The PDK used here is ASAP7 with modified .lib files: the timing, capacitance and power values were changed, while the .lef, .gds and wire RC files are unchanged. All results below are for the modified .lib, and differ from what the original PDK gives.

### config.mk
export PLATFORM = asap7
export DESIGN_NAME = rf_seq_flat
export DESIGN_NICKNAME = d
export VERILOG_FILES = /design/src/rtl/rf_seq_if.sv /design/src/rtl/rf_seq.sv /design/src/flat_wrapper.sv
export SDC_FILE = /design/constraint.sdc
export NUM_CORES = 1
export LEC_CHECK = 0
export ABC_AREA = 1
export BC_NLDM_LIB_FILES = /design/modified/asap7sc7p5t_AO_RVT_FF_nldm_211120.lib /design/modified/asap7sc7p5t_INVBUF_RVT_FF_nldm_220122.lib /design/modified/asap7sc7p5t_OA_RVT_FF_nldm_211120.lib /design/modified/asap7sc7p5t_SIMPLE_RVT_FF_nldm_211120.lib /design/modified/asap7sc7p5t_SEQ_RVT_FF_nldm_220123.lib
export BUFFER_PORTS_ARGS = -buffer_cell BUFx2_ASAP7_75t_R
export CORE_ASPECT_RATIO = 1.1
export CORE_UTILIZATION = 50
export CORNER = BC
export CTS_CLUSTER_DIAMETER = 15
export DETAILED_ROUTE_END_ITERATION = 6
export MAX_ROUTING_LAYER = M5
export PLACE_DENSITY = 0.89
export SETUP_SLACK_MARGIN = 30.0
export SLEW_MARGIN = 25
export SYNTH_ARGS = -nofsm -noshare
export SYNTH_HDL_FRONTEND = slang
export SYNTH_SLANG_ARGS = --single-unit
### constraint.sdc
# times in ps, capacitances in fF
create_clock -name clk -period 230 [get_ports clk]
set_clock_uncertainty 10 [all_clocks]
set_input_delay 11.5 -clock clk [delete_from_list [all_inputs] [get_ports clk]]
set_output_delay 11.5 -clock clk [all_outputs]
set_load 10 [all_outputs]
### src/rtl/rf_seq_if.sv
// rf_seq_if -- command, stream and register-file port bundle for rf_seq.
//
// Optional feature: when RF_SEQ_CHECKSUM_EN is defined, rf_seq adds a
// separate 'checksum' output port. That port is not part of this bundle.
//
// Signals (direction seen from the sequencer, i.e. the 'slave' modport):
//   start, mode, start_adr, len   in   command strobe and its arguments
//   busy, done                    out  status (done is a one-cycle pulse)
//   s_data, s_valid / s_ready     in / out   load input stream
//   m_data, m_valid / m_ready     out / in   dump output stream
//   rf_data_in, rf_ce, rf_adr     out  register file write/address port
//   rf_data_out                   in   register file read data (combinational)
interface rf_seq_if;
  logic       start;
  logic       mode;
  logic [2:0] start_adr;
  logic [2:0] len;
  logic       busy;
  logic       done;
  logic [7:0] s_data;
  logic       s_valid;
  logic       s_ready;
  logic [7:0] m_data;
  logic       m_valid;
  logic       m_ready;
  logic [7:0] rf_data_in;
  logic       rf_ce;
  logic [2:0] rf_adr;
  logic [7:0] rf_data_out;

  // Sequencer side.
  modport slave (
    input  start, mode, start_adr, len, s_data, s_valid, m_ready, rf_data_out,
    output busy, done, s_ready, m_data, m_valid, rf_data_in, rf_ce, rf_adr
  );

  // Controller / environment side.
  modport master (
    output start, mode, start_adr, len, s_data, s_valid, m_ready, rf_data_out,
    input  busy, done, s_ready, m_data, m_valid, rf_data_in, rf_ce, rf_adr
  );
endinterface

### src/rtl/rf_seq.sv
// rf_seq -- bulk load/dump sequencer for the 8x8-bit register file.
//
// A start command (mode, start_adr, len) walks len+1 consecutive register
// addresses, wrapping 7->0. Load mode writes bytes taken from the s_* stream
// into the register file; dump mode reads registers out onto the m_* stream.
// The sequencer owns the register file port while busy.
//
// Ports:
//   clk       in   rising-edge clock
//   rst_n     in   asynchronous active-low reset
//   bus       rf_seq_if.slave: command, status, streams, register file port
//   checksum  out  8-bit modulo-256 sum of transferred bytes
//                  (present only when RF_SEQ_CHECKSUM_EN is defined)
//
// Build option: RF_SEQ_CHECKSUM_EN enables the checksum port and its adder.
module rf_seq (
  input  logic    clk,
  input  logic    rst_n,
  rf_seq_if.slave bus
`ifdef RF_SEQ_CHECKSUM_EN
  ,
  output logic [7:0] checksum
`endif
);

  typedef enum logic [1:0] {
    S_IDLE = 2'd0,
    S_LOAD = 2'd1,
    S_DUMP = 2'd2,
    S_DONE = 2'd3
  } state_t;

  state_t     r_state;
  state_t     w_state_nxt;
  logic [2:0] r_cur_adr;
  logic [2:0] r_remaining;
  logic       w_hs;
  logic       w_accept;

  // A start is only honoured in IDLE; anywhere else it is simply dropped.
  assign w_accept = (r_state == S_IDLE) && bus.start;

  always_ff @(posedge clk or negedge rst_n) begin
    if (!rst_n) begin
      r_state <= S_IDLE;
    end else begin
      r_state <= w_state_nxt;
    end
  end

  // Next state and all port outputs. Outputs are decoded from the state only
  // (plus pass-through of stream inputs), so rf_ce falls the moment reset
  // forces the state back to IDLE.
  always_comb begin
    w_state_nxt    = r_state;
    w_hs           = 1'b0;
    bus.busy       = 1'b0;
    bus.done       = 1'b0;
    bus.s_ready    = 1'b0;
    bus.m_valid    = 1'b0;
    bus.rf_ce      = 1'b0;
    bus.rf_adr     = 3'd0;
    bus.rf_data_in = 8'd0;
    bus.m_data     = bus.rf_data_out;
    case (r_state)
      S_IDLE: begin
        if (bus.start) begin
          w_state_nxt = bus.mode ? S_DUMP : S_LOAD;
        end
      end
      S_LOAD: begin
        bus.busy       = 1'b1;
        bus.s_ready    = 1'b1;
        bus.rf_adr     = r_cur_adr;
        bus.rf_data_in = bus.s_data;
        bus.rf_ce      = bus.s_valid;
        w_hs           = bus.s_valid;
        if (w_hs && (r_remaining == 3'd0)) begin
          w_state_nxt = S_DONE;
        end
      end
      S_DUMP: begin
        // Register file is never written here, so m_data is stable under
        // backpressure without any holding register.
        bus.busy    = 1'b1;
        bus.m_valid = 1'b1;
        bus.rf_adr  = r_cur_adr;
        w_hs        = bus.m_ready;
        if (w_hs && (r_remaining == 3'd0)) begin
          w_state_nxt = S_DONE;
        end
      end
      S_DONE: begin
        bus.done    = 1'b1;
        w_state_nxt = S_IDLE;
      end
      default: begin
        w_state_nxt = S_IDLE;
      end
    endcase
  end

  // Address walker and transfer counter. remaining counts down to 0; the
  // handshake seen with remaining==0 is the last one.
  always_ff @(posedge clk or negedge rst_n) begin
    if (!rst_n) begin
      r_cur_adr   <= 3'd0;
      r_remaining <= 3'd0;
    end else if (w_accept) begin
      r_cur_adr   <= bus.start_adr;
      r_remaining <= bus.len;
    end else if (w_hs) begin
      r_cur_adr <= r_cur_adr + 3'd1;
      if (r_remaining != 3'd0) begin
        r_remaining <= r_remaining - 3'd1;
      end
    end
  end

`ifdef RF_SEQ_CHECKSUM_EN
  logic [7:0] r_checksum;
  logic [7:0] w_xfer_byte;

  assign w_xfer_byte = (r_state == S_DUMP) ? bus.rf_data_out : bus.s_data;

  // Running sum; holds after the last transfer until the next accepted start.
  always_ff @(posedge clk or negedge rst_n) begin
    if (!rst_n) begin
      r_checksum <= 8'd0;
    end else if (w_accept) begin
      r_checksum <= 8'd0;
    end else if (w_hs) begin
      r_checksum <= r_checksum + w_xfer_byte;
    end
  end

  assign checksum = r_checksum;
`endif

endmodule

### src/flat_wrapper.sv
// flat-port wrapper written by rule: the top's interface ports become plain ports
module rf_seq_flat 
  (clk, rst_n, bus_start, bus_mode, bus_start_adr, bus_len, bus_s_data, bus_s_valid, bus_m_ready, bus_rf_data_out, bus_busy, bus_done, bus_s_ready, bus_m_data, bus_m_valid, bus_rf_data_in, bus_rf_ce, bus_rf_adr);
  rf_seq_if bus_i ();
  input  logic clk;
  input  logic rst_n;
  input wire logic [$bits(bus_i.start)-1:0] bus_start;
  input wire logic [$bits(bus_i.mode)-1:0] bus_mode;
  input wire logic [$bits(bus_i.start_adr)-1:0] bus_start_adr;
  input wire logic [$bits(bus_i.len)-1:0] bus_len;
  input wire logic [$bits(bus_i.s_data)-1:0] bus_s_data;
  input wire logic [$bits(bus_i.s_valid)-1:0] bus_s_valid;
  input wire logic [$bits(bus_i.m_ready)-1:0] bus_m_ready;
  input wire logic [$bits(bus_i.rf_data_out)-1:0] bus_rf_data_out;
  output wire logic [$bits(bus_i.busy)-1:0] bus_busy;
  output wire logic [$bits(bus_i.done)-1:0] bus_done;
  output wire logic [$bits(bus_i.s_ready)-1:0] bus_s_ready;
  output wire logic [$bits(bus_i.m_data)-1:0] bus_m_data;
  output wire logic [$bits(bus_i.m_valid)-1:0] bus_m_valid;
  output wire logic [$bits(bus_i.rf_data_in)-1:0] bus_rf_data_in;
  output wire logic [$bits(bus_i.rf_ce)-1:0] bus_rf_ce;
  output wire logic [$bits(bus_i.rf_adr)-1:0] bus_rf_adr;
  assign bus_i.start = bus_start;
  assign bus_i.mode = bus_mode;
  assign bus_i.start_adr = bus_start_adr;
  assign bus_i.len = bus_len;
  assign bus_i.s_data = bus_s_data;
  assign bus_i.s_valid = bus_s_valid;
  assign bus_i.m_ready = bus_m_ready;
  assign bus_i.rf_data_out = bus_rf_data_out;
  assign bus_busy = bus_i.busy;
  assign bus_done = bus_i.done;
  assign bus_s_ready = bus_i.s_ready;
  assign bus_m_data = bus_i.m_data;
  assign bus_m_valid = bus_i.m_valid;
  assign bus_rf_data_in = bus_i.rf_data_in;
  assign bus_rf_ce = bus_i.rf_ce;
  assign bus_rf_adr = bus_i.rf_adr;
  rf_seq u_core (.clk(clk), .rst_n(rst_n), .bus(bus_i));
endmodule
### asap7_excerpts/config.mk
# Some lines of asap7/config.mk
# A value set with ?= is a default, which the design's own settings replace.
export DONT_USE_CELLS          = *x1p*_ASAP7* *xp*_ASAP7*
export DONT_USE_CELLS          += SDF* ICG*
export IO_PLACER_H             ?= M4
export IO_PLACER_V             ?= M5
export PLACE_DENSITY ?= 0.60
export MIN_ROUTING_LAYER       ?= M2
export MIN_CLK_ROUTING_LAYER   ?= M4
export MAX_ROUTING_LAYER       ?= M7
### asap7_excerpts/tech.lef
# Some lines of asap7/lef/asap7_tech_1x_201209.lef
LAYER M1
  TYPE ROUTING ;
  DIRECTION VERTICAL ;
  PITCH 0.036 ;
  WIDTH 0.018 ;
END M1
LAYER M2
  TYPE ROUTING ;
  DIRECTION HORIZONTAL ;
  WIDTH 0.018 ;
  PITCH 0.045 0.036 ;
END M2
LAYER M3
  TYPE ROUTING ;
  DIRECTION VERTICAL ;
  PITCH 0.036 ;
  WIDTH 0.018 ;
END M3
LAYER M4
  TYPE ROUTING ;
  DIRECTION HORIZONTAL ;
  PITCH 0.048 ;
  WIDTH 0.024 ;
END M4
LAYER M5
  TYPE ROUTING ;
  DIRECTION VERTICAL ;
  PITCH 0.048 ;
  WIDTH 0.024 ;
END M5
LAYER M6
  TYPE ROUTING ;
  DIRECTION HORIZONTAL ;
  PITCH 0.064 ;
  WIDTH 0.032 ;
END M6
LAYER M7
  TYPE ROUTING ;
  DIRECTION VERTICAL ;
  PITCH 0.064 ;
  WIDTH 0.032 ;
  TYPE ROUTING ;
  DIRECTION VERTICAL ;
END M7
# Some lines of asap7/lef/asap7sc7p5t_28_R_1x_220121a.lef
SITE asap7sc7p5t
  CLASS CORE ;
  SIZE 0.054 BY 0.270 ;
END asap7sc7p5t
### asap7_excerpts/setRC.tcl
# Some lines of asap7/setRC.tcl
# Resistance in kohm and capacitance in fF, per um of wire. Final timing uses extracted values instead.
set_layer_rc -layer M2 -resistance 4.62311E-02 -capacitance 1.84542E-01
set_layer_rc -layer M3 -resistance 3.63251E-02 -capacitance 1.53955E-01
set_layer_rc -layer M4 -resistance 2.03083E-02 -capacitance 1.89434E-01
set_layer_rc -layer M5 -resistance 1.93005E-02 -capacitance 1.71593E-01
set_layer_rc -layer M6 -resistance 1.18619E-02 -capacitance 1.76146E-01
set_layer_rc -layer M7 -resistance 1.25311E-02 -capacitance 1.47030E-01
set_wire_rc -signal -resistance 3.23151E-02 -capacitance 1.73323E-01
set_wire_rc -clock -resistance 5.13971E-02 -capacitance 1.44549E-01
### asap7_excerpts/modified/cells.lib
/* modified .lib: these are not the original PDK's values */
/* Excerpt of the modified library that the flow read. Cells: for some kinds of gate, the type with
   the most total area after synthesis (run 1). It also covers part of the worst setup path after
   synthesis (run 1). Delay tables are given for some arcs of that path, cut to the rows and columns
   near its slews and loads. Further tables are examples, with their first few index points only.
   Units and nominal conditions, the same in each file, are given once. Everything else is left out.
   */
/* /design/modified/asap7sc7p5t_AO_RVT_FF_nldm_211120.lib (modified) */
library (asap7sc7p5t_AO_RVT_FF_nldm_211120) {
  delay_model : table_lookup;
  capacitive_load_unit (1,ff);
  leakage_power_unit : "1pW";
  time_unit : "1ps";
  voltage_unit : "1V";
  input_threshold_pct_fall : 50;
  input_threshold_pct_rise : 50;
  nom_voltage : 0.77;
  output_threshold_pct_fall : 50;
  output_threshold_pct_rise : 50;
  slew_lower_threshold_pct_fall : 10;
  slew_lower_threshold_pct_rise : 10;
  slew_upper_threshold_pct_fall : 90;
  slew_upper_threshold_pct_rise : 90;
  lu_table_template (delay_template_7x7_x1) {
    variable_1 : input_net_transition;
    variable_2 : total_output_net_capacitance;
  }
  cell (AOI21x1_ASAP7_75t_R) {
    area : 0.11664;
    leakage_power () {
      value : 92.1036;
    }
    pin (Y) {
      direction : output;
      function : "(!A1 * !B) + (!A2 * !B)";
      timing () {
        related_pin : "A1";
        timing_sense : negative_unate;
        timing_type : combinational;
        cell_rise (delay_template_7x7_x1) {
          index_1 ("5, 10, 20");
          index_2 ("0.36, 0.72, 1.44");
          values ( \
            "5.1326, 6.02376, 7.72172", \
            "5.94118, 6.93188, 8.65925", \
            "7.04745, 8.18819, 10.2248" \
          );
        }
      }
    }
    pin (A1) {
      direction : input;
      capacitance : 0.967036;
    }
    pin (A2) {
      direction : input;
      capacitance : 0.850021;
    }
    pin (B) {
      direction : input;
      capacitance : 0.968464;
    }
  }
}
/* /design/modified/asap7sc7p5t_INVBUF_RVT_FF_nldm_220122.lib (modified) */
library (asap7sc7p5t_INVBUF_RVT_FF_nldm_211120) {
  lu_table_template (delay_template_7x7_x1) {
    variable_1 : input_net_transition;
    variable_2 : total_output_net_capacitance;
  }
  cell (BUFx2_ASAP7_75t_R) {
    area : 0.0729;
    leakage_power () {
      value : 66.1037;
    }
    pin (Y) {
      direction : output;
      function : "A";
    }
    pin (A) {
      direction : input;
      capacitance : 0.386618;
    }
  }
  cell (BUFx6f_ASAP7_75t_R) {
    area : 0.1458;
    pin (Y) {
      direction : output;
      function : "A";
      timing () {
        related_pin : "A";
        timing_sense : positive_unate;
        timing_type : combinational;
        cell_fall (delay_template_7x7_x1) {
          index_1 ("5, 10");
          index_2 ("5.76, 11.52, 23.04");
          values ( \
            "10.5015, 12.6666, 16.5075", \
            "11.8374, 14.0186, 17.8517" \
          );
        }
      }
    }
    pin (A) {
      direction : input;
      capacitance : 0.893217;
    }
  }
  cell (INVx1_ASAP7_75t_R) {
    area : 0.04374;
    leakage_power () {
      value : 38.161;
    }
    pin (Y) {
      direction : output;
      function : "!A";
    }
    pin (A) {
      direction : input;
      capacitance : 0.690553;
    }
  }
  cell (INVx3_ASAP7_75t_R) {
    area : 0.0729;
    pin (Y) {
      direction : output;
      function : "!A";
      timing () {
        related_pin : "A";
        timing_sense : negative_unate;
        timing_type : combinational;
        cell_rise (delay_template_7x7_x1) {
          index_1 ("5, 10");
          index_2 ("2.88, 5.76, 11.52");
          values ( \
            "4.29481, 6.26158, 10.1553", \
            "5.50537, 7.56455, 11.5163" \
          );
        }
      }
    }
    pin (A) {
      direction : input;
      capacitance : 1.97904;
    }
  }
}
/* /design/modified/asap7sc7p5t_OA_RVT_FF_nldm_211120.lib (modified) */
library (asap7sc7p5t_OA_RVT_FF_nldm_211120) {
  lu_table_template (delay_template_7x7_x1) {
    variable_1 : input_net_transition;
    variable_2 : total_output_net_capacitance;
  }
  power_lut_template (power_template_7x7_x1) {
    variable_1 : input_transition_time;
    variable_2 : total_output_net_capacitance;
  }
  cell (OAI21x1_ASAP7_75t_R) {
    area : 0.11664;
    leakage_power () {
      value : 67.7652;
    }
    pin (Y) {
      direction : output;
      function : "(!A1 * !A2) + (!B)";
      timing () {
        related_pin : "A1";
        timing_sense : negative_unate;
        timing_type : combinational;
        cell_rise (delay_template_7x7_x1) {
          index_1 ("5, 10");
          index_2 ("0.72, 1.44");
          values ( \
            "4.42198, 5.53322", \
            "5.29512, 6.38893" \
          );
        }
      }
      internal_power () {
        related_pin : "B";
        when : "(!A1 * A2)";
        rise_power (power_template_7x7_x1) {
          index_1 ("5, 10, 20");
          index_2 ("0.72, 1.44, 2.88");
          values ( \
            "0.771129, 0.78604, 0.806778", \
            "0.753265, 0.762263, 0.781274", \
            "0.753479, 0.760307, 0.767421" \
          );
        }
      }
    }
    pin (A1) {
      direction : input;
      capacitance : 1.00376;
    }
    pin (A2) {
      direction : input;
      capacitance : 0.873925;
    }
    pin (B) {
      direction : input;
      capacitance : 1.1169;
    }
  }
}
/* /design/modified/asap7sc7p5t_SIMPLE_RVT_FF_nldm_211120.lib (modified) */
library (asap7sc7p5t_SIMPLE_RVT_FF_nldm_250407) {
  lu_table_template (delay_template_7x7) {
    variable_1 : input_net_transition;
    variable_2 : total_output_net_capacitance;
  }
  power_lut_template (power_template_7x7) {
    variable_1 : input_transition_time;
    variable_2 : total_output_net_capacitance;
  }
  cell (AND2x4_ASAP7_75t_R) {
    area : 0.1458;
    pin (Y) {
      direction : output;
      function : "(A * B)";
      timing () {
        related_pin : "A";
        timing_sense : positive_unate;
        timing_type : combinational;
        cell_fall (delay_template_7x7) {
          index_1 ("10, 20, 40");
          index_2 ("2.88, 5.76, 11.52, 23.04");
          values ( \
            "9.58224, 10.9212, 13.2126, 17.4005", \
            "11.5642, 12.9021, 15.1958, 19.382", \
            "14.6311, 16.0302, 18.3716, 22.5958" \
          );
        }
      }
    }
    pin (A) {
      direction : input;
      capacitance : 0.891349;
    }
    pin (B) {
      direction : input;
      capacitance : 0.858967;
    }
  }
  cell (AND3x1_ASAP7_75t_R) {
    area : 0.08748;
    cell_leakage_power : 82.5373;
    leakage_power () {
      value : 82.5373;
    }
    pin (Y) {
      direction : output;
      function : "(A * B * C)";
      internal_power () {
        related_pin : "C";
        rise_power (power_template_7x7) {
          index_1 ("5, 10, 20");
          index_2 ("0.72, 1.44, 2.88");
          values ( \
            "0.680795, 0.699283, 0.721593", \
            "0.66072, 0.679009, 0.701389", \
            "0.642095, 0.65406, 0.673995" \
          );
        }
      }
    }
    pin (A) {
      direction : input;
      capacitance : 0.516124;
    }
    pin (B) {
      direction : input;
      capacitance : 0.483833;
    }
    pin (C) {
      direction : input;
      capacitance : 0.509879;
    }
  }
  cell (NAND2x2_ASAP7_75t_R) {
    area : 0.1458;
    cell_leakage_power : 192.782;
    leakage_power () {
      value : 192.782;
    }
    pin (Y) {
      direction : output;
      function : "(!A) + (!B)";
      timing () {
        related_pin : "B";
        timing_sense : negative_unate;
        timing_type : combinational;
        cell_fall (delay_template_7x7) {
          index_1 ("5, 10, 20");
          index_2 ("2.88, 5.76, 11.52");
          values ( \
            "6.60595, 9.52599, 15.2824", \
            "8.02399, 10.9992, 16.7697", \
            "9.90564, 13.7044, 19.7747" \
          );
        }
      }
    }
    pin (A) {
      direction : input;
      capacitance : 1.59531;
    }
    pin (B) {
      direction : input;
      capacitance : 1.68854;
    }
  }
  cell (NOR2x1_ASAP7_75t_R) {
    area : 0.08748;
    cell_leakage_power : 38.5332;
    leakage_power () {
      value : 38.5332;
    }
    pin (Y) {
      direction : output;
      function : "(!A * !B)";
      timing () {
        related_pin : "B";
        timing_sense : negative_unate;
        timing_type : combinational;
        cell_rise (delay_template_7x7) {
          index_1 ("5, 10");
          index_2 ("5.76, 11.52, 23.04");
          values ( \
            "19.3402, 34.2243, 63.9408", \
            "20.9091, 35.8204, 65.5555" \
          );
        }
      }
    }
    pin (A) {
      direction : input;
      capacitance : 1.10033;
    }
    pin (B) {
      direction : input;
      capacitance : 1.11523;
    }
  }
  cell (OR4x1_ASAP7_75t_R) {
    area : 0.10206;
    cell_leakage_power : 58.0466;
    leakage_power () {
      value : 58.0466;
    }
    pin (Y) {
      direction : output;
      function : "(A) + (B) + (C) + (D)";
      timing () {
        related_pin : "A";
        timing_sense : positive_unate;
        timing_type : combinational;
        cell_rise (delay_template_7x7) {
          index_1 ("5, 10");
          index_2 ("0.72, 1.44, 2.88");
          values ( \
            "6.24284, 7.53182, 9.9492", \
            "7.13484, 8.42537, 10.8498" \
          );
        }
      }
    }
    pin (A) {
      direction : input;
      capacitance : 0.440143;
    }
    pin (B) {
      direction : input;
      capacitance : 0.411142;
    }
    pin (C) {
      direction : input;
      capacitance : 0.410264;
    }
    pin (D) {
      direction : input;
      capacitance : 0.422397;
    }
  }
  cell (TIEHIx1_ASAP7_75t_R) {
    area : 0.04374;
    cell_leakage_power : 0.951331;
    leakage_power () {
      value : 0.951331;
    }
    pin (H) {
      direction : output;
      function : "1";
    }
  }
  cell (XNOR2x2_ASAP7_75t_R) {
    area : 0.16038;
    cell_leakage_power : 151.278;
    leakage_power () {
      value : 151.278;
    }
    pin (Y) {
      direction : output;
      function : "(A * B) + (!A * !B)";
      timing () {
        related_pin : "A";
        timing_sense : non_unate;
        timing_type : combinational;
        cell_rise (delay_template_7x7) {
          index_1 ("5, 10, 20");
          index_2 ("1.44, 2.88");
          values ( \
            "14.7221, 16.3319", \
            "15.5424, 17.1561", \
            "16.9782, 18.5898" \
          );
        }
      }
    }
    pin (A) {
      direction : input;
      capacitance : 0.822502;
    }
    pin (B) {
      direction : input;
      capacitance : 0.770898;
    }
  }
}
/* /design/modified/asap7sc7p5t_SEQ_RVT_FF_nldm_220123.lib (modified) */
library (asap7sc7p5t_SEQ_RVT_FF_nldm_220123) {
  lu_table_template (delay_template_7x7) {
    variable_1 : input_net_transition;
    variable_2 : total_output_net_capacitance;
  }
  power_lut_template (passive_power_template_7x1) {
    variable_1 : input_transition_time;
  }
  cell (DFFASRHQNx1_ASAP7_75t_R) {
    area : 0.37908;
    leakage_power () {
      value : 156.35;
    }
    pin (QN) {
      direction : output;
      function : "IQN";
      timing () {
        related_pin : "CLK";
        timing_sense : non_unate;
        timing_type : rising_edge;
        cell_fall (delay_template_7x7) {
          index_1 ("5, 10, 20");
          index_2 ("0.72, 1.44, 2.88");
          values ( \
            "23.0091, 25.4776, 29.4567", \
            "23.9744, 26.4461, 30.4255", \
            "25.7398, 28.2076, 32.1924" \
          );
        }
      }
    }
    pin (CLK) {
      direction : input;
      capacitance : 0.412585;
      internal_power () {
        when : "(!D * !RESETN * !SETN * !QN)";
        rise_power (passive_power_template_7x1) {
          index_1 ("5, 10, 20");
          values ( \
            "0.36795, 0.362626, 0.357469" \
          );
        }
      }
    }
    pin (D) {
      direction : input;
      capacitance : 0.511212;
    }
    pin (RESETN) {
      direction : input;
      capacitance : 0.658385;
    }
    pin (SETN) {
      direction : input;
      capacitance : 0.954857;
    }
    ff (IQN,IQNN) {
      clear : "!SETN";
      clocked_on : "CLK";
      next_state : "!D";
      preset : "!RESETN";
    }
  }
}
The following results are with the modified .lib, not the original.
Word level (Yosys, flattened, before mapping)
Index checks and enable logic that the tools add are counted.
{ "totals": {"ff_bits": 8, "in_bits": 28, "output_inout_bits": 24, "word_cells": 40} }
{ "op_classes": {"n_addsub": 2, "n_eq_ne": 6, "n_mux": 18, "reduce_logical": 11} }
{ "op_table": {"columns": ["operator", "n"], "rows": [
  ["$mux 3", 6],
  ["$mux 2", 4],
  ["$mux 8", 1],
  ["$pmux 2 s4", 1],
  ["$mux 1", 5],
  ["$eq 2x2->1 const B", 2],
  ["$ne 2x1->1 const B", 2],
  ["$reduce_bool 2->1", 2],
  ["$add 3x1->3 const B", 1],
  ["$logic_and 1x1->1", 3],
  ["$logic_not 3->1", 1],
  ["$reduce_and 3->1", 1],
  ["$reduce_bool 3->1", 1],
  ["$sub 3x1->3 const B", 1],
  ["$eq 2x1->1 const B", 1],
  ["$logic_not 2->1", 1],
  ["$ne 2x2->1 const B", 1],
  ["$pmux 1 s2", 1],
  ["$reduce_and 2->1", 1],
  ["$reduce_or 2->1", 1]
]} }

Logic depth before layout (Yosys ltp)
Gate-level depths: netlist (run 1).
{ "logic_depth": {"ltp_word": 4, "mapped_depth": 8, "depth_no_buf": 6} }

Worst setup path before layout (run 1)
Ideal clock, no wire load.
{ "synth_path": {"path_type": "register to output", "start": "register u_core.r_state[1]", "end": "output bus_rf_adr[0]", "arrival_ps": 90.6, "t_required_ps": 208.5, "setup_slack_ps": 117.9, "stages_incl_launch_ff": 6, "path_buffers": 1, "cell_sequence": "DFFASRHQNx1 BUFx6f INVx3 NAND2x2 AND2x4 NOR2x1"} }
{ "synth_between": {"elab_chain_len": 3} }
{ "synth_lines": {"columns": ["element", "line_no", "rtl"], "rows": [
  ["start, declared", "rf_seq.sv:33", "state_t r_state;"],
  ["start signal, assigned", "rf_seq.sv:47", "r_state <= w_state_nxt;"],
  ["$eq 2x1->1 / $eq 2x2->1 (equally long branches)", "rf_seq.sv:65", "case (r_state)"],
  ["$reduce_or 2->1 (no line) *", null, null],
  ["$mux 3 *", "rf_seq.sv:65", null],
  ["end, declared", "flat_wrapper.sv:22", "output wire logic [$bits(bus_i.rf_adr)-1:0] bus_rf_adr;"]
]} }
Mark *: on every way between the ends. The rest lies on a longest branch, timed or not.

Worst setup path in the final report (run 1)
{ "layout_path": {"start": "register u_core.r_state[1]", "end": "output bus_rf_adr[1]"} }
Same word-level chain as after synthesis.

Use of the excerpt's cells after synthesis (run 1)
{ "synth_cells_by_type": {"columns": ["cell", "n", "total_area_um2"], "rows": [
  ["DFFASRHQNx1", 8, 3.033],
  ["OAI21x1", 22, 2.566],
  ["AND3x1", 13, 1.137],
  ["BUFx2", 12, 0.875],
  ["NOR2x1", 8, 0.700],
  ["INVx1", 14, 0.612],
  ["BUFx6f", 3, 0.437],
  ["OR4x1", 3, 0.306],
  ["NAND2x2", 2, 0.292],
  ["XNOR2x2", 1, 0.160],
  ["AND2x4", 1, 0.146],
  ["AOI21x1", 1, 0.117],
  ["INVx3", 1, 0.073],
  ["TIEHIx1", 1, 0.044],
  ["other types (12)", 23, 2.508],
  ["all cells", 113, 13.005]
]} }

Cell delays on the worst setup path before layout (run 1)
Ideal clock, no wire load.
{ "synth_launch": {"path_type": "register to output", "launch_clock_arrival_ps": 0.0} }
{ "synth_path_arcs": {"columns": ["cell", "arc", "edge_in_out", "input_slew_ps", "load_fF", "cell_delay_ps", "out_arrival_ps"], "rows": [
  ["DFFASRHQNx1", "CLK to QN", "rise to fall", 0.0, 0.89, 22.6, 22.6],
  ["BUFx6f", "A to Y", "fall to fall", 9.7, 6.01, 11.9, 34.5],
  ["INVx3", "A to Y", "fall to rise", 6.7, 3.61, 5.2, 39.7],
  ["NAND2x2", "B to Y", "rise to fall", 7.0, 4.29, 8.6, 48.3],
  ["AND2x4", "A to Y", "fall to fall", 12.6, 5.96, 11.5, 59.8],
  ["NOR2x1", "B to Y", "fall to rise", 6.5, 10.00, 30.8, 90.6]
]} }
{ "synth_capture": {"arrival_ps": 90.6, "t_required_ps": 208.5, "setup_slack_ps": 117.9} }

The following results are with the modified .lib, not the original.
==> results of run 1 <==
worst max path at each step:
stage | from | end | slack, ps | depth (start not counted)
2_1_floorplan | u_core.r_state[1] | bus_rf_adr[0] | 118 | 5
3_3_place_gp | u_core.r_state[1] | bus_rf_adr[1] | 100 | 5
3_5_place_dp | u_core.r_state[1] | bus_rf_adr[1] | 98 | 5
4_1_cts | u_core.r_state[1] | bus_rf_adr[1] | 77 | 5
5_1_grt | u_core.r_state[1] | bus_rf_adr[1] | 71 | 5
6_report | u_core.r_state[1] | bus_rf_adr[1] | 76 | 5
cells in the mapped netlist (all sizes together):
| cell | count |
|---|---|
| OAI22 | 3 |
| AO21 | 1 |
| AND2 | 7 |
| TIEHI | 1 |
| INV | 20 |
| AOI21 | 1 |
| NOR2 | 8 |
| AND3 | 14 |
| DFFASRHQN | 8 |
| BUF | 17 |
| OR4 | 3 |
| OR2 | 1 |
| XOR2 | 1 |
| OAI21 | 22 |
| XNOR2 | 1 |
| NAND2 | 5 |
per-layer routing:
metal	track usage, %	vias to the layer above
M1	-	417
M3	15.2	78
M7	-	-
M2	15.0	520
M6	-	0
M4	1.37	22
M5	2.90	0
state kept, by name, summed over array words and instances, names as in the netlist:
register	count
u_core.r_cur_adr	3
u_core.r_remaining	3
u_core.r_state	2
worst max-delay path, stage by stage (launching register included):
cell and delay, ps:
DFFASRHQNx1 47, INVx3 10, NAND2x2 13, AND2x4 12, NOR2x1 7, BUFx2 21
layout make-up:
class	instances	area [um^2]	area share, %
Timing Repair Buffer	44	3.21	19.9
Clock buffer	3	0.219	1.35
Tie cell	8	0.350	2.17
Inverter	20	1.05	6.50
Tap cell	38	1.11	6.86
Multi-Input combinational cell	67	7.19	44.5
Sequential cell	8	3.03	18.8
metrics by stage:
step | instance area, um^2 | setup WS [ps] | power, mW | std cells | utilization [%]
floorplan | 13.3 | 118 | 0.805 | 120 | -
global placement | 15.3 | 100 | 0.813 | 176 | 62.0
detailed placement | 15.3 | 98.3 | 0.820 | 176 | 62.0
CTS | 16.2 | 76.8 | 0.875 | 188 | 65.5
global route | 16.2 | 70.8 | 0.898 | 188 | 65.5
finish | 16.2 | 76.0 | 0.872 | 188 | 65.5
cells in the final DEF (no fill, tap or decap), drive strengths merged:
cell,synthesis,routed
AOI21,1,1
OR2,1,1
BUF,17,47
NAND2,5,5
XNOR2,1,1
AND3,14,14
OAI22,3,3
NOR2,8,8
XOR2,1,1
OR4,3,3
DFFASRHQN,8,8
AO21,1,1
TIEHI,1,8
AND2,7,7
OAI21,22,22
INV,20,20
power by group through the flow:
stage / clock network [mW] / registers [mW] / logic, mW
final: 0.0421 / 0.154 / 0.676
after global routing: 0.0445 / 0.157 / 0.696
after CTS: 0.0422 / 0.154 / 0.679
after detailed placement: 0 / 0.155 / 0.666
after global placement: 0 / 0.153 / 0.660
after floorplan: 0 / 0.114 / 0.691
kinds of logic (layout without fill, tap and decap cells):
kind of cell,count (synthesis),in the layout,share of synthesized area [%]
and+or+nand+nor,38,38,28.1
AOI/OAI and AO/OA,27,27,24.7
DFF,8,8,23.3
buffers and inverters,37,67,21.1
xor gates and xnor gates,2,2,2.47
other,1,8,0.336
==> flow_summary.json, run 1 <==
{
  "status": "complete, no violations",
  "fin_nets": 180,
  "wl_per_cell_um": 1.44,
  "power.internal_uw": 468,
  "holdPathStages": 5,
  "diodes": 0,
  "setup_viol": 0,
  "grt_use_total_pct": 9.24,
  "wl_m2_um": 101,
  "ir_worst_vdd_uv": 21400,
  "fillCellCount": 138,
  "synth_top_area_share_pct": 23.3,
  "die_w_um": 6.86,
  "grt_pass1_vias": 1037,
  "cts_post_setup_buffers_inserted": 0,
  "worst_pin_slew_ps": 52.4,
  "cts_tree": "built",
  "clkSlewWorstSetupHoldPaths_ps": 8,
  "drtAntennaViolNets": 0,
  "synth_warnings": 1,
  "clk_latency_ps": 20,
  "routed-wl-m4_um": 26,
  "ctsLongestPathBuffers": 2,
  "r2r_setup_slack_ps": 105,
  "clock_power_share_pct": 4.8,
  "vias": 1037,
  "crit_path_start_kind": "flip-flop",
  "arrival_ps": 133,
  "powerDensity_nw_per_um2": 54000,
  "drc": 0,
  "slew_headroom_pct": 83.6,
  "dp.final_hpwl_um": 227,
  "maxCapViolations": 0,
  "totalNegativeSetupSlack_ps": 0,
  "placementRows": 19,
  "p_comb_share_pct": 77.5,
  "fmax_ghz": 6.49,
  "crit_type": "reg2out",
  "hold_start": "bus_s_valid",
  "cts-htree-levels": 1,
  "io_pins": 52,
  "p_sw_uw": 404,
  "cts-root-buf": "BUFx2",
  "hold_class": "in2reg",
  "wl_um": 271,
  "start_util_pct": 52.7,
  "core-area_um2": 24.7,
  "final-hold-violation-count": 0,
  "syn_area_per_cell_um2": 0.115,
  "dieArea_um2": 50.4,
  "grt_max_degree": 16,
  "grt_overflow": 0,
  "syn-cell-area_um2": 13.0,
  "final_layout_size_suffix_gt1_share_pct": 44.0,
  "seqPwrFrac_pct": 17.7,
  "crit_required_ps": 209,
  "area_growth_pct": 24.2,
  "netlist_instances": 113,
  "seq_area_frac_synth_pct": 23.3,
  "regToRegStartpoint": "u_core.r_state[1]",
  "dr.pass1.iters": 2,
  "synth_top_cell_by_area": "DFFASRHQNx1",
  "cts_sinks": 8,
  "hold_slack_ps": 3.43,
  "numCtsBuffers": 3,
  "cts_hold_buf": 9,
  "min_period_ps": 154,
  "min_period_over_period_pct": 67.0,
  "rsz0062_at_grt": "no",
  "highest_layer": "M5",
  "swShare_pct": 46.3,
  "reg2reg_to": "u_core.r_state[0]",
  "ys_ff_latch": 8,
  "drt-initial-drc-count": 7,
  "yosysUniqueCellTypes": 26,
  "grt_pass1_wl_um": 458,
  "total_leakage_power_nw": 8.28,
  "synth.area.top_cells": "DFFASRHQNx1 (23%), OAI21x1 (20%), AND3x1 (8.7%), BUFx2 (6.7%), NOR2x1 (5.4%)",
  "setup.worst_path.end_class": "output port",
  "maxSlewViolCount": 0,
  "crit_path_max_fanout": 15,
  "viasPerCell": 5.52,
  "rr_worst_depth": 7,
  "gp_congestion": 0.541,
  "wl_m3_um": 131,
  "port_buffers": 35,
  "min_to": "u_core.r_cur_adr[1]",
  "ctsResizeCount": 0,
  "die_h_um": 7.35
}
(Power assumes the default switching activity.)
==> run 2: changes to the inputs <==
--- a/config.mk
+++ b/config.mk
@@ -9,12 +9,12 @@
 export BC_NLDM_LIB_FILES = /design/modified/asap7sc7p5t_AO_RVT_FF_nldm_211120.lib /design/modified/asap7sc7p5t_INVBUF_RVT_FF_nldm_220122.lib /design/modified/asap7sc7p5t_OA_RVT_FF_nldm_211120.lib /design/modified/asap7sc7p5t_SIMPLE_RVT_FF_nldm_211120.lib /design/modified/asap7sc7p5t_SEQ_RVT_FF_nldm_220123.lib
 export BUFFER_PORTS_ARGS = -buffer_cell BUFx2_ASAP7_75t_R
 export CORE_ASPECT_RATIO = 1.1
-export CORE_UTILIZATION = 50
+export CORE_UTILIZATION = 47
 export CORNER = BC
 export CTS_CLUSTER_DIAMETER = 15
 export DETAILED_ROUTE_END_ITERATION = 6
 export MAX_ROUTING_LAYER = M5
-export PLACE_DENSITY = 0.89
+export PLACE_DENSITY = 0.84
 export SETUP_SLACK_MARGIN = 30.0
 export SLEW_MARGIN = 25
 export SYNTH_ARGS = -nofsm -noshare
==> constraint.sdc (replaced) <==
# times in ps, capacitances in fF
create_clock -name clk -period 155 [get_ports clk]
set_clock_uncertainty 10 [all_clocks]
set_input_delay 7.75 -clock clk [delete_from_list [all_inputs] [get_ports clk]]
set_output_delay 7.75 -clock clk [all_outputs]
set_load 10 [all_outputs]
The following results are with the modified .lib, not the original.
==> flow_summary.json, run 2 (synthesis results as in run 1) <==
{
  "min_period_ps": 125,
  "drtAntennaViolNets": 0,
  "placementRows": 20,
  "status": "complete, no violations",
  "wl_m3_um": 136,
  "arrival_ps": 107,
  "setup.worst_path.end_class": "output port",
  "area_growth_pct": 37.4,
  "port_buffers": 35,
  "wl_per_cell_um": 1.38,
  "wl_um": 282,
  "powerDensity_nw_per_um2": 81600,
  "fillCellCount": 149,
  "grt_pass1_wl_um": 471,
  "cts-root-buf": "BUFx2",
  "drc": 0,
  "crit_path_max_fanout": 4,
  "cts_sinks": 8,
  "gp_congestion": 0.531,
  "totalNegativeSetupSlack_ps": 0,
  "final-hold-violation-count": 0,
  "rsz0062_at_grt": "yes",
  "ctsLongestPathBuffers": 2,
  "grt_pass1_vias": 1101,
  "min_period_over_period_pct": 80.6,
  "dp.final_hpwl_um": 230,
  "cts_tree": "built",
  "core-area_um2": 26.8,
  "clkSlewWorstSetupHoldPaths_ps": 8,
  "layout_common_cells": "BUFx2 (47), OAI21x1 (22), INVx1 (14)",
  "start_util_pct": 48.5,
  "routed-wl-m4_um": 35,
  "worst_pin_slew_ps": 31.2,
  "top_regs": "u_core.r_cur_adr x3, u_core.r_remaining x3, u_core.r_state x2",
  "r2r_setup_slack_ps": 37,
  "grt_use_total_pct": 8.80,
  "hold_start": "bus_mode",
  "fmax_ghz": 8.01,
  "viasPerCell": 5.40,
  "dieArea_um2": 52.7,
  "crit_type": "reg2out",
  "fin_nets": 195,
  "ir_worst_vdd_uv": 35100,
  "regToRegStartpoint": "u_core.r_state[0]",
  "maxCapViolations": 0,
  "die_w_um": 7.02,
  "drt-initial-drc-count": 12,
  "final_common_cell": "BUFx2",
  "total_leakage_power_nw": 9.50,
  "crit_path_start_kind": "flip-flop",
  "final_layout_size_suffix_gt1_share_pct": 49.7,
  "clk_latency_ps": 20,
  "crit_required_ps": 137,
  "placed_cell_area_um2": 15.4,
  "crit_start": "u_core.r_state[1]",
  "numCtsBuffers": 3,
  "fin_area_um2": 17.9,
  "vias": 1106,
  "final_util_pct": 66.6,
  "setup_viol": 0,
  "grt_max_degree": 15,
  "diodes": 0,
  "grt_overflow": 0,
  "cts-htree-levels": 1,
  "hold_class": "in2reg",
  "slew_headroom_pct": 90.3,
  "io_pins": 52,
  "dr.pass1.iters": 2,
  "maxSlewViolCount": 0,
  "wl_m2_um": 94,
  "die_h_um": 7.52
}
## run 2: changes by cell type in the layout (fill, tap and decap cells not counted), sizes merged
cell,previous run,this run
BUF,47,62
## run 2: power by group
part           internal (mW)  switching, mW  total [mW]
Clock                 0.0409         0.0218      0.0628
Combinational          0.650          0.538        1.19
Sequential             0.150         0.0591       0.209
## run 2: final cells by class
| type | instances | area [um^2] | area share, % |
|---|---|---|---|
| multi-input cells | 67 | 7.25 | 40.5 |
| repair buffers | 59 | 4.81 | 26.9 |
| flip-flops and latches | 8 | 3.03 | 17.0 |
| well taps | 40 | 1.17 | 6.53 |
| inverters | 20 | 1.05 | 5.87 |
| tie cells | 8 | 0.350 | 1.96 |
| clock buffers | 3 | 0.219 | 1.22 |
## run 2: path summary, 6_finish.rpt
| path | cells past startpoint | to |
|---|---|---|
| min | 4 | u_core.r_state[1] |
| min reg2reg | 1 | u_core.r_remaining[1] |
| max in group asynchronous | 4 | u_core.r_state[1] |
| min in group asynchronous | 4 | u_core.r_remaining[2] |
| max | 5 | bus_rf_adr[2] |
| max reg2reg | 6 | u_core.r_state[0] |
## run 2: stage by stage
| step | cells | power [mW] | setup WS [ps] | hold WS (ps) |
|---|---|---|---|---|
| floorplan | 120 | 1.19 | 46.6 | -12.9 |
| global placement | 179 | 1.22 | 34.4 | 3.14 |
| finish | 205 | 1.46 | 30.1 | 0.837 |
| CTS | 204 | 1.44 | 31.6 | 0.142 |
| detailed placement | 179 | 1.22 | 32.5 | 3.84 |
| global route | 205 | 1.50 | 27.8 | 0.549 |
## run 2: layer usage
metal	track usage (%)	share of wire [%]	vias to the layer above
M4	2.90	12	32
M1	-	-	447
M6	-	0	0
M2	13.2	33	567
M7	-	0	-
M5	2.76	5.3	0
M3	14.1	48	60
## run 2: critical path, cell delays in order, from the launching register on
cell and delay (ps):
DFFASRHQNx1 32, BUFx6f 13, NAND2x2 6, AND2x4 11
NOR2x1 9, BUFx6f 14
## run 2: repair_timing
item	CTS	global route
endpoints found under the setup margin	7	8
endpoints found under the hold margin	15	1
hold buffers	17	1
setup buffers	5	0
resized for setup	10	6
pin swaps	2	0
==> run 3: changes to the inputs <==
--- a/config.mk
+++ b/config.mk
@@ -5,16 +5,16 @@
 export SDC_FILE = /design/constraint.sdc
 export NUM_CORES = 1
 export LEC_CHECK = 0
-export ABC_AREA = 1
+export ABC_AREA = 0
 export BC_NLDM_LIB_FILES = /design/modified/asap7sc7p5t_AO_RVT_FF_nldm_211120.lib /design/modified/asap7sc7p5t_INVBUF_RVT_FF_nldm_220122.lib /design/modified/asap7sc7p5t_OA_RVT_FF_nldm_211120.lib /design/modified/asap7sc7p5t_SIMPLE_RVT_FF_nldm_211120.lib /design/modified/asap7sc7p5t_SEQ_RVT_FF_nldm_220123.lib
 export BUFFER_PORTS_ARGS = -buffer_cell BUFx2_ASAP7_75t_R
 export CORE_ASPECT_RATIO = 1.1
-export CORE_UTILIZATION = 47
+export CORE_UTILIZATION = 40
 export CORNER = BC
 export CTS_CLUSTER_DIAMETER = 15
 export DETAILED_ROUTE_END_ITERATION = 6
 export MAX_ROUTING_LAYER = M5
-export PLACE_DENSITY = 0.84
+export PLACE_DENSITY = 0.8
 export SETUP_SLACK_MARGIN = 30.0
 export SLEW_MARGIN = 25
 export SYNTH_ARGS = -nofsm -noshare
==> constraint.sdc (replaced) <==
# times in ps, capacitances in fF
create_clock -name clk -period 105 [get_ports clk]
set_clock_uncertainty 10 [all_clocks]
set_input_delay 5.25 -clock clk [delete_from_list [all_inputs] [get_ports clk]]
set_output_delay 5.25 -clock clk [all_outputs]
set_load 10 [all_outputs]
The following results are with the modified .lib, not the original.
==> flow_summary.json, run 3 <==
{
  "syn_area_per_cell_um2": 0.122,
  "worst_pin_slew_ps": 28.5,
  "grt_max_degree": 11,
  "start_util_pct": 41.4,
  "clkSlewWorstSetupHoldPaths_ps": 8,
  "die_h_um": 7.52,
  "rsz0062_at_grt": "yes",
  "setup_viol": 22,
  "grt_pass1_vias": 1020,
  "maxCapViolations": 0,
  "min_period_over_period_pct": 119,
  "layout_common_cells": "BUFx2 (40), BUFx6f (22), AND3x1 (11), BUFx3 (11), INVx1 (9)",
  "io_pins": 52,
  "final-hold-violation-count": 0,
  "synth_flop_cell": "DFFASRHQNx1",
  "grt_use_total_pct": 9.33,
  "seq_area_frac_synth_pct": 27.3,
  "netlist_instances": 91,
  "min_period_ps": 125,
  "cp_slowest_stage_delay_ps": 34,
  "final_cells": 196,
  "area_growth_pct": 74.1,
  "final_util_pct": 72.0,
  "crit_start": "u_core.r_state[0]",
  "total_leakage_power_nw": 11.7,
  "setup.worst_path.end_class": "output port",
  "ctsLongestPathBuffers": 2,
  "ff_latch_area_um2": 3.03,
  "drc": 0,
  "synth_top_cell_by_area": "DFFASRHQNx1",
  "diodes": 0,
  "crit_slowest_cell": "DFFASRHQNx1",
  "synth-xor-area-share_pct": 0,
  "critPathCapture": "bus_done",
  "synth_most_common_cell": "BUFx2",
  "viasPerCell": 5.41,
  "dp.cells": 165,
  "violations": "setup timing",
  "placed_cell_area_um2": 14.5,
  "total_power_mw": 2.63,
  "crit_top_cell": "BUFx6f",
  "synth_top_area_share_pct": 27.3,
  "dp.final_hpwl_um": 217,
  "final_layout_size_suffix_gt1_share_pct": 63.5,
  "die_w_um": 7.02,
  "r2r_setup_slack_ps": -18,
  "vias": 1061,
  "numCtsBuffers": 3,
  "rr_worst_depth": 7,
  "placementRows": 20,
  "fmax_ghz": 8.02,
  "slew_headroom_pct": 91.1,
  "dieArea_um2": 52.8,
  "regToRegStartpoint": "u_core.r_state[0]",
  "gp_congestion": 0.533,
  "fin_nets": 186,
  "fillCellCount": 131,
  "yosysUniqueCellTypes": 28,
  "cts-root-buf": "BUFx2",
  "crit_path_max_fanout": 4,
  "ir_worst_vdd_uv": 64700,
  "final_common_cell": "BUFx2",
  "multiInputGateArea_um2": 6.01,
  "core-area_um2": 26.8,
  "grt_overflow": 0,
  "grt_pass1_wl_um": 490,
  "synthAdderAreaFrac_pct": 0,
  "pre_cts_ws_ps": -3.93,
  "fin_ws_ps": -19.7,
  "maxSlewViolCount": 0,
  "top_regs": "u_core.r_cur_adr x3, u_core.r_remaining x3, u_core.r_state x2",
  "crit_type": "reg2out",
  "cts-htree-levels": 1,
  "arrival_ps": 109,
  "status": "finished with violations",
  "wl_um": 308,
  "clk_latency_ps": 20,
  "syn-cell-area_um2": 11.1,
  "synth_comb_area_leader": "simple AND/OR/NAND/NOR gates",
  "async_flop_share_pct": 100,
  "synth-simple-area-share_pct": 30.5,
  "crit_path_start_kind": "flip-flop",
  "fin_area_um2": 19.3,
  "ys_ff_latch": 8,
  "yosys-top-cells-count": "BUFx2 (13), AND3x1 (12), INVx1 (11)",
  "powerDensity_nw_per_um2": 136000,
  "cts_sinks": 8,
  "port_buffers": 35,
  "synth_compound_area_share_pct": 18.5,
  "wl_per_cell_um": 1.57,
  "dr.pass1.iters": 4,
  "crit_required_ps": 90,
  "path_cells": "BUFx3, BUFx6f, BUFx6f, NOR2x2, BUFx6f",
  "hold_class": "in2out",
  "synth_warnings": 1,
  "reg2reg_to": "u_core.r_remaining[0]",
  "drt-initial-drc-count": 25,
  "synth.area.top_cells": "DFFASRHQNx1 (27%), AND3x1 (9.5%), BUFx2 (8.5%), BUFx12f (4.7%), NOR2x1 (4.7%)",
  "cts_tree": "built",
  "drtAntennaViolNets": 0
}
==> run 3: cell count changes in the layout (fill, tap and decap cells not counted), sizes merged, moves of 2 or more <==
cell / change
AND4: +2
AO21: +2
AO221: +2
AOI211: +2
BUF: +15
INV: -8
NAND2: -2
NOR2: -2
OA211: +3
OAI21: -21
OAI22: -3
OR3: +2
==> run 3: metrics by stage <==
stage / hold WS [ps] / setup TNS, ps
global placement: 0.757 / -19.2
global route: 0.603 / -372
finish: 0.718 / -314
CTS: 0.0949 / -243
detailed placement: 0.757 / -26.6
floorplan: -15.4 / -72.0
==> run 3: routing by layer <==
| layer | wire length (um) | part of all wire, % | track usage, % |
|---|---|---|---|
| M7 | 0 | 0 | - |
| M6 | 0 | 0 | - |
| M5 | 11 | 3.6 | 1.66 |
| M4 | 34 | 11 | 2.98 |
| M3 | 156 | 51 | 14.7 |
| M2 | 106 | 34 | 15.5 |
==> run 3: cell type report <==
| class | count | area share, % |
|---|---|---|
| clock buffer | 3 | 1.13 |
| inverter | 12 | 3.25 |
| multi-input combinational | 51 | 31.1 |
| sequential | 8 | 15.7 |
| tap | 40 | 6.04 |
| tie | 8 | 1.81 |
| timing repair buffer | 74 | 41.0 |
==> run 3: cell families after synthesis <==
group,count (synthesis)
DFF,8
AOI/OAI and AO/OA,16
buffers and inverters,31
other,1
and+or+nand+nor,35
==> run 3: where the power goes <==
group	internal (mW)	switching [mW]
logic	1.44	0.797
clock network	0.0604	0.0320
registers	0.225	0.0707
==> run 3: timing repair <==
item | CTS | global route
gates resized for setup | 56 | 9
hold endpoints to repair | 16 | 1
hold buffers | 17 | 1
setup endpoints to repair | 24 | 24
setup buffers | 7 | 3
pin swaps | 10 | 6
==> run 3: critical path: cells and delay by family (launching register included) <==
kind          cells  cell delay, ps
simple gates      1               7
flops             1              34
buf+inv           4              46
==> run 3: worst min-delay path by stage <==
stage	slack (ps)	from	to	cells after the start
final	0.7	bus_rf_data_out[0]	bus_m_data[0]	0
after global placement	0.8	bus_rf_data_out[0]	bus_m_data[0]	0
after detailed placement	0.8	bus_rf_data_out[0]	bus_m_data[0]	0
after CTS	0.09	bus_start_adr[0]	u_core.r_cur_adr[0]	3
after floorplan	-15	rst_n	u_core.r_cur_adr[0]	0
after global routing	0.6	bus_rf_data_out[0]	bus_m_data[0]	0
